==> src/rtl/sumador_serie_param_if.sv <==
// Start/done handshake and operand/result bus of the slice-serial adder/subtractor.
interface sumador_serie_param_if #(
    parameter int ANCHO = 16
);
    logic             Inicio;
    logic [ANCHO-1:0] X;
    logic [ANCHO-1:0] Y;
    logic             Resta;
    logic             CarriEntrada;
    logic             Ocupado;
    logic             Listo;
    logic [ANCHO-1:0] Salida;
    logic             CarriSalida;
    logic             Desborde;

    modport master (
        output Inicio, X, Y, Resta, CarriEntrada,
        input  Ocupado, Listo, Salida, CarriSalida, Desborde
    );

    modport slave (
        input  Inicio, X, Y, Resta, CarriEntrada,
        output Ocupado, Listo, Salida, CarriSalida, Desborde
    );
endinterface

==> src/rtl/sumador_serie_param.sv <==
// Multi-cycle adder/subtractor: adds ANCHO_BLOQUE bits per clock, LSB slice first,
// with the inter-slice carry registered. Reports unsigned carry-out and signed overflow.
//
// state   | meaning
// REPOSO  | idle, waiting for Inicio; operands and carry captured on acceptance
// CALCULO | one slice added per edge, N edges in total
// FIN     | single cycle with Listo=1, result outputs valid
module sumador_serie_param #(
    parameter int ANCHO        = 16,
    parameter int ANCHO_BLOQUE = 4
) (
    input  logic                 Reloj,
    input  logic                 Reset,
    sumador_serie_param_if.slave bus
);
    localparam int N  = ANCHO / ANCHO_BLOQUE;
    localparam int CW = (N > 1) ? $clog2(N) : 1;
    localparam logic [CW-1:0] ULTIMO = CW'(N - 1);

    typedef enum logic [1:0] {
        REPOSO  = 2'd0,
        CALCULO = 2'd1,
        FIN     = 2'd2
    } estado_t;

    estado_t                 estado;
    estado_t                 estado_sig;
    logic [CW-1:0]           cuenta;
    logic [ANCHO-1:0]        op_a;
    logic [ANCHO-1:0]        op_b;
    logic                    acarreo;
    logic [ANCHO-1:0]        parcial;
    logic [ANCHO-1:0]        salida_q;
    logic                    carri_q;
    logic                    desborde_q;

    logic [ANCHO_BLOQUE-1:0] trozo_a;
    logic [ANCHO_BLOQUE-1:0] trozo_b;
    logic [ANCHO_BLOQUE:0]   suma_trozo;
    logic [ANCHO-1:0]        parcial_sig;
    logic                    carry_msb;
    logic                    ultimo;

    always_comb begin
        trozo_a     = op_a[ANCHO_BLOQUE-1:0];
        trozo_b     = op_b[ANCHO_BLOQUE-1:0];
        suma_trozo  = {1'b0, trozo_a} + {1'b0, trozo_b} + {{ANCHO_BLOQUE{1'b0}}, acarreo};
        parcial_sig = parcial >> ANCHO_BLOQUE;
        parcial_sig[ANCHO-1 -: ANCHO_BLOQUE] = suma_trozo[ANCHO_BLOQUE-1:0];
        // Carry into the top bit of the slice recovered from its sum bit and operand bits.
        carry_msb   = suma_trozo[ANCHO_BLOQUE-1] ^ trozo_a[ANCHO_BLOQUE-1] ^ trozo_b[ANCHO_BLOQUE-1];
        ultimo      = (cuenta == ULTIMO);
    end

    always_ff @(posedge Reloj or posedge Reset) begin
        if (Reset) begin
            estado <= REPOSO;
        end else begin
            estado <= estado_sig;
        end
    end

    always_comb begin
        estado_sig = estado;
        case (estado)
            REPOSO:  if (bus.Inicio) estado_sig = CALCULO;
            CALCULO: if (ultimo) estado_sig = FIN;
            FIN:     estado_sig = REPOSO;
            default: estado_sig = REPOSO;
        endcase
    end

    always_ff @(posedge Reloj or posedge Reset) begin
        if (Reset) begin
            cuenta     <= '0;
            op_a       <= '0;
            op_b       <= '0;
            acarreo    <= 1'b0;
            parcial    <= '0;
            salida_q   <= '0;
            carri_q    <= 1'b0;
            desborde_q <= 1'b0;
        end else begin
            case (estado)
                REPOSO: begin
                    if (bus.Inicio) begin
                        op_a    <= bus.X;
                        op_b    <= bus.Resta ? ~bus.Y : bus.Y;
                        acarreo <= bus.Resta ? 1'b1 : bus.CarriEntrada;
                        cuenta  <= '0;
                    end
                end
                CALCULO: begin
                    op_a    <= op_a >> ANCHO_BLOQUE;
                    op_b    <= op_b >> ANCHO_BLOQUE;
                    acarreo <= suma_trozo[ANCHO_BLOQUE];
                    parcial <= parcial_sig;
                    if (ultimo) begin
                        cuenta     <= '0;
                        salida_q   <= parcial_sig;
                        carri_q    <= suma_trozo[ANCHO_BLOQUE];
                        desborde_q <= carry_msb ^ suma_trozo[ANCHO_BLOQUE];
                    end else begin
                        cuenta <= cuenta + 1'b1;
                    end
                end
                default: ;
            endcase
        end
    end

    assign bus.Ocupado     = (estado != REPOSO);
    assign bus.Listo       = (estado == FIN);
    assign bus.Salida      = salida_q;
    assign bus.CarriSalida = carri_q;
    assign bus.Desborde    = desborde_q;
endmodule

==> src/flat_wrapper.sv <==
// flat-port wrapper written by rule: the top's interface ports become plain ports
module sumador_serie_param_flat 
#(
    parameter int ANCHO        = 16,
    parameter int ANCHO_BLOQUE = 4
)
  (Reloj, Reset, bus_Inicio, bus_X, bus_Y, bus_Resta, bus_CarriEntrada, bus_Ocupado, bus_Listo, bus_Salida, bus_CarriSalida, bus_Desborde);
  sumador_serie_param_if #(.ANCHO(ANCHO)) bus_i ();
  input  logic Reloj;
  input  logic Reset;
  input wire logic [$bits(bus_i.Inicio)-1:0] bus_Inicio;
  input wire logic [$bits(bus_i.X)-1:0] bus_X;
  input wire logic [$bits(bus_i.Y)-1:0] bus_Y;
  input wire logic [$bits(bus_i.Resta)-1:0] bus_Resta;
  input wire logic [$bits(bus_i.CarriEntrada)-1:0] bus_CarriEntrada;
  output wire logic [$bits(bus_i.Ocupado)-1:0] bus_Ocupado;
  output wire logic [$bits(bus_i.Listo)-1:0] bus_Listo;
  output wire logic [$bits(bus_i.Salida)-1:0] bus_Salida;
  output wire logic [$bits(bus_i.CarriSalida)-1:0] bus_CarriSalida;
  output wire logic [$bits(bus_i.Desborde)-1:0] bus_Desborde;
  assign bus_i.Inicio = bus_Inicio;
  assign bus_i.X = bus_X;
  assign bus_i.Y = bus_Y;
  assign bus_i.Resta = bus_Resta;
  assign bus_i.CarriEntrada = bus_CarriEntrada;
  assign bus_Ocupado = bus_i.Ocupado;
  assign bus_Listo = bus_i.Listo;
  assign bus_Salida = bus_i.Salida;
  assign bus_CarriSalida = bus_i.CarriSalida;
  assign bus_Desborde = bus_i.Desborde;
  sumador_serie_param #(.ANCHO(ANCHO), .ANCHO_BLOQUE(ANCHO_BLOQUE)) u_core (.Reloj(Reloj), .Reset(Reset), .bus(bus_i));
endmodule
==> config.mk <==
export PLATFORM = asap7
export DESIGN_NAME = sumador_serie_param_flat
export DESIGN_NICKNAME = d
export VERILOG_FILES = /design/src/rtl/sumador_serie_param_if.sv /design/src/rtl/sumador_serie_param.sv /design/src/flat_wrapper.sv
export SDC_FILE = /design/constraint.sdc
export NUM_CORES = 1
export LEC_CHECK = 0
export BUFFER_PORTS_ARGS = -buffer_cell BUFx4_ASAP7_75t_R
export CAP_MARGIN = 20
export CORE_UTILIZATION = 35
export CORNER = WC
export CTS_CLUSTER_DIAMETER = 40
export DETAILED_ROUTE_END_ITERATION = 16
export PLACE_DENSITY = 0.54
export SYNTH_ARGS = -nofsm -noshare
export SYNTH_HDL_FRONTEND = slang
export SYNTH_SLANG_ARGS = --single-unit
==> constraint.sdc <==
# times in ps, capacitances in fF
create_clock -name Reloj -period 810 [get_ports Reloj]
set_clock_uncertainty 20 [all_clocks]
set_input_delay 121.5 -clock Reloj [delete_from_list [all_inputs] [get_ports Reloj]]
set_output_delay 121.5 -clock Reloj [all_outputs]
set_load 5 [all_outputs]
Word level (Yosys, flattened, before mapping)
Index checks and enable logic that the tools add are counted.

word-level totals
  output and inout port bits = 20
  word-level logic and storage cells = 41
  input port bits = 37
  bits in registers = 71

operators by class
  mux-type cells = 14
  add/subtract/negate cells = 3
  bitwise logic cells = 4
  reductions and logical operators = 6
  equal/unequal tests = 5

operators by type and width
  operator                                                                 number
  16-bit case mux with 2 select lines                                      2
  16-bit 2-to-1 mux                                                        3
  16-bit NOT                                                               1
  2-bit 2-to-1 mux                                                         4
  2-bit case mux with 2 select lines                                       2
  2-bit AND reduction                                                      3
  4-bit by 4-bit adder with 5-bit output                                   1
  5-bit by 1-bit adder with 5-bit output                                   1
  2-bit == test, second input constant                                     2
  2-bit nonzero test                                                       2
  1-bit XOR                                                                3
  2-bit by 1-bit adder with 2-bit output, second input constant            1
  2-bit by 1-bit == test with 1-bit output, second input constant          1
  2-bit logical NOT                                                        1
  1-bit 2-to-1 mux                                                         2
  2-bit by 1-bit inequality test with 1-bit output, second input constant  1
  2-bit inequality test, second input constant                             1
  1-bit case mux with 2 select lines                                       1

Logic depth before layout (Yosys ltp)
  depth after elaboration = 5
  gate-level depth with buffers = 9
  depth with buffers taken out = 9

Worst setup path after synthesis
OpenSTA, ideal clock, no wires.

  path type = flip-flop to flip-flop
  start = register u_core.op_a[0]
  end = register u_core.salida_q[15], in the netlist u_core.bus.Salida[15]
  path buffers = 0
  setup time = 35.0 ps
  stages on the path, launching flop included = 10
  arrival time = 432.5 ps
  required time = 755.0 ps
  slack = 322.5 ps
  period minus slack after synthesis = 487.5 ps
  cell sequence = DFFASRHQNx1 INVx1 FAx1 INVx1 FAx1 FAx1 XNOR2x2 XNOR2x2 AND2x2 AO21x1

between the ends
  cells in the longest elaborated chain, start to end = 2

RTL lines
  item                                    RTL line                    source
  start, declared                         sumador_serie_param.sv:29   logic [ANCHO-1:0] op_a;
  start signal, assigned                  sumador_serie_param.sv:87   op_a <= bus.X;
  start signal, assigned                  sumador_serie_param.sv:94   op_a <= op_a >> ANCHO_BLOQUE;
  4-bit by 4-bit adder with 5-bit output  sumador_serie_param.sv:47   suma_trozo = {1'b0, trozo_a} + {1'b0, trozo_b} + {{ANCHO_BLOQUE{1'b0}}, acarreo};
  5-bit by 1-bit adder with 5-bit output  sumador_serie_param.sv:47
  end signal, assigned                    sumador_serie_param.sv:100  salida_q <= parcial_sig;
  end, declared                           sumador_serie_param.sv:33   logic [ANCHO-1:0] salida_q;

No other way between the ends.
A chain may end at the register's enable or synchronous reset.

Final worst setup path
  start = register u_core.estado[0]
  end = output port bus_Listo

between the ends
  cells in the longest elaborated chain, start to end = 1

RTL lines
  item                    RTL line                    source
  start, declared         sumador_serie_param.sv:26   estado_t estado;
  start signal, assigned  sumador_serie_param.sv:59   estado <= estado_sig;
  2-bit == test           sumador_serie_param.sv:113  assign bus.Listo = (estado == FIN);
  end, declared           flat_wrapper.sv:17          output wire logic [$bits(bus_i.Listo)-1:0] bus_Listo;

No other way between the ends.

==> run_results.csv <==
group,metric,value,unit
setup_path,cp.arrival,398,ps
global_route,grt_pass1_wl,1.52,mm
cells_and_area,final_cells,518,
global_route,use_m3,0.110,
synth,netlist_instances,310,
floorplan,start_util,0.363,
synth,ys_warn_count,1,
timing,slew_viol_final,0,
clock_network,clk_path_buf_depth,2,
floorplan,design.die.area,195,sq um
placed_design,dpl.cell_count,502,
global_route,grt_max_degree,48,
clock_network,post_cts.repair.setup_buffers,0,
timing,timing.slew.headroom,0.254,
timing,rsz0062_at_grt,"no",
timing,finalSetupTns,0,ps
synth,avgSynthCellArea,0.161,sq um
cells_and_area,regArea,25.4,sq um
placed_design,port_buffers,56,
timing,hold_viol,0,
clock_network,clock_latency,90,ps
cells_and_area,multi_input_area,20.1,sq um
global_route,grt_overflow,0,
cells_and_area,syn_to_final_growth,22.3,%
run,cap_violations,0,
power_and_ir_drop,ir_worst_vdd,0.00187,V
clock_network,cts_tree,"done",
placed_design,dp_hpwl,636,um
floorplan,die_height,14.0,um
setup_path,cp-end-kind,"output pin",
cells_and_area,antenna_cells,0,
synth,synth_fa_ha_area_frac,0.0175,
cells_and_area,drive_above_1_share,0.352,
synth,ys_seq_elements,67,
cells_and_area,nets,467,
synth,synth_xor_area_frac,0.0609,
detailed_routing,viasPerCell,6.06,
run_status,outcome,"completed",
setup_path,cp.required,669,ps
detailed_routing,drtAntennaViolNets,0,
synth,netlist_area,50.0,sq um
floorplan,die_x,14.0,um
detailed_routing,drt_iter0_markers,105,
timing,worst_pin_slew,239,ps
clock_network,clk_pin_slew,32,ps
placed_design,gp_congestion,0.540,
floorplan,core_area,138,sq um
global_route,top_usage_layer,"M2",
cells_and_area,fin_util,0.444,
synth,yosys.area_share.simple,0.0933,
clock_network,clock_sinks,67,
synth,seq_area_frac_synth,0.508,
detailed_routing,vias,3137,
power_and_ir_drop,p_per_area,7010,mW/mm^2
detailed_routing,routed_wirelength,921,um
detailed_routing,drcViolationCount,0,
setup_path,critPathKind,"flop to output pin",
timing,finalSetupViolCount,0,
clock_network,post_cts_resized,0,
cells_and_area,fillers,733,
clock_network,htree_levels,3,
clock_network,ctsRootBufferMaster,"BUFx4",
min_path,hp-class,"input port to flop",
timing,min_period_over_period,0.667,
floorplan,num_io_pins,57,
global_route,grt_pass1_vias,3002,
power_and_ir_drop,leakage,0.530,uW
setup_path,cp_max_fo,29,
synth,synth_comb_area_leader,"compound AO/OA/AOI/OAI gates",
synth,synth_compound_area_frac,0.230,
synth,synth_cell_types,30,
global_route,use_m4,0.0253,
floorplan,row_count,43,
detailed_routing,wl_per_cell,1.78,um
clock_network,cts_buffers,9,
global_route,grt_util_m2,0.144,
clock_network,postCtsHoldBufs,0,
detailed_routing,first_pass_iters,2,
global_route,grt.total_usage,0.0621,
setup_path,startpoint_type,"flop",
timing,clock.fmax,1850,MHz
timing,fin_crit,540,ps
## power breakdown
group	total [uW]	switching, uW	internal [uW]
logic	217	113	104
clock network	59.9	25.4	34.4
registers	153	24.4	128
total	429	163	266
## sequential cells by signal, indices dropped and copies added (netlist names)
register / flops
u_core.cuenta: 2
u_core.bus.CarriSalida: 1
u_core.estado: 2
u_core.bus.Desborde: 1
u_core.parcial: 12
u_core.op_b: 16
u_core.bus.Salida: 16
u_core.acarreo: 1
u_core.op_a: 16
## logic make-up (layout without fill, tap and decap cells)
kind of cell,Yosys count,after routing
AOI/OAI and AO/OA,95,95
buffers and inverters,70,126
DFF,67,67
and+or+nand+nor,53,53
xor gates and xnor gates,19,19
adders and majority gates,5,5
other,1,67
## critical path: stages, from the launching register on
cell	delay, ps
DFFASRHQNx1	96
BUFx2	100
AND2x2	60
BUFx4	43
## through the flow
stage / setup WS, ps / hold WS [ps] / power, uW / area, sq um
3_3_place_gp: 314 / 61.6 / 372 / 59.2
2_1_floorplan: 323 / 58.5 / 344 / 52.9
5_1_grt: 249 / 40.1 / 448 / 61.2
4_1_cts: 266 / 44.6 / 433 / 61.2
3_5_place_dp: 308 / 62.2 / 374 / 59.2
6_report: 270 / 48.2 / 429 / 61.2
## worst paths after layout
kind                            cells after the start              from  slack, ps               endpoint
min in group asynchronous                           2             Reset         72   u_core.bus.Salida[2]
max in group asynchronous                           3             Reset        529  u_core.bus.Salida[13]
worst min register to register                      1    u_core.op_a[6]         62         u_core.op_a[6]
worst max-delay path                                3  u_core.estado[0]        270              bus_Listo
worst max register to register                      9    u_core.op_a[0]        306  u_core.bus.Salida[15]
worst min-delay path                                2         bus_X[14]         48        u_core.op_a[14]
## layout by cell type (no fill, tap or decap), types with 6 or more instances in the layout
| cell type | count |
|---|---|
| AND3x1 | 12 |
| AO22x1 | 12 |
| AOI21x1 | 23 |
| BUFx2 | 6 |
| BUFx4 | 65 |
| DFFASRHQNx1 | 67 |
| INVx1 | 46 |
| NAND2x1 | 21 |
| OA211x2 | 12 |
| OA21x2 | 21 |
| OA22x2 | 10 |
| OAI22x1 | 12 |
| OR3x1 | 12 |
| TIEHIx1 | 67 |
| XNOR2x2 | 15 |
## layer usage
| layer | routed length (um) | vias up |
|---|---|---|
| M1 | - | 1192 |
| M2 | 382 | 1793 |
| M3 | 426 | 120 |
| M4 | 74 | 32 |
| M5 | 39 | 0 |
| M6 | 0 | 0 |
| M7 | 0 | - |
## layout make-up
| cell class | instances | share of cell area |
|---|---|---|
| tap | 86 | 0.0410 |
| sequential | 67 | 0.415 |
| multi-input combinational | 172 | 0.328 |
| tie | 67 | 0.0479 |
| clock buffer | 16 | 0.0322 |
| timing repair buffer | 60 | 0.0982 |
| inverter | 50 | 0.0376 |
## synthesized netlist by cell type
| master | number | area, sq um |
|---|---|---|
| AO22x1 | 12 | 1.57 |
| INVx1 | 47 | 2.06 |
| XOR2x2 | 4 | 0.642 |
| OR2x2 | 2 | 0.175 |
| BUFx3 | 6 | 0.525 |
| OAI22x1 | 12 | 1.75 |
| AO21x1 | 3 | 0.262 |
| BUFx2 | 9 | 0.656 |
| BUFx6f | 1 | 0.146 |
| INVx2 | 2 | 0.117 |
| TIEHIx1 | 1 | 0.0437 |
| OR4x2 | 1 | 0.117 |
| OAI21x1 | 1 | 0.117 |
| AND2x2 | 4 | 0.350 |
| BUFx4f | 1 | 0.117 |
| AND3x1 | 12 | 1.05 |
| NAND2x1 | 21 | 1.84 |
| XNOR2x2 | 15 | 2.41 |
| OR3x1 | 12 | 1.05 |
| DFFASRHQNx1 | 67 | 25.4 |
| AOI21x1 | 23 | 2.68 |
| NOR2x1 | 1 | 0.0875 |
| BUFx12f | 3 | 0.787 |
| FAx1 | 3 | 0.612 |
| OA211x2 | 12 | 1.40 |
| MAJx2 | 2 | 0.262 |
| OA21x2 | 21 | 2.14 |
| INVx5 | 1 | 0.102 |
| AO21x2 | 1 | 0.102 |
| OA22x2 | 10 | 1.46 |
Note: power is estimated with default switching activity, not from simulation.
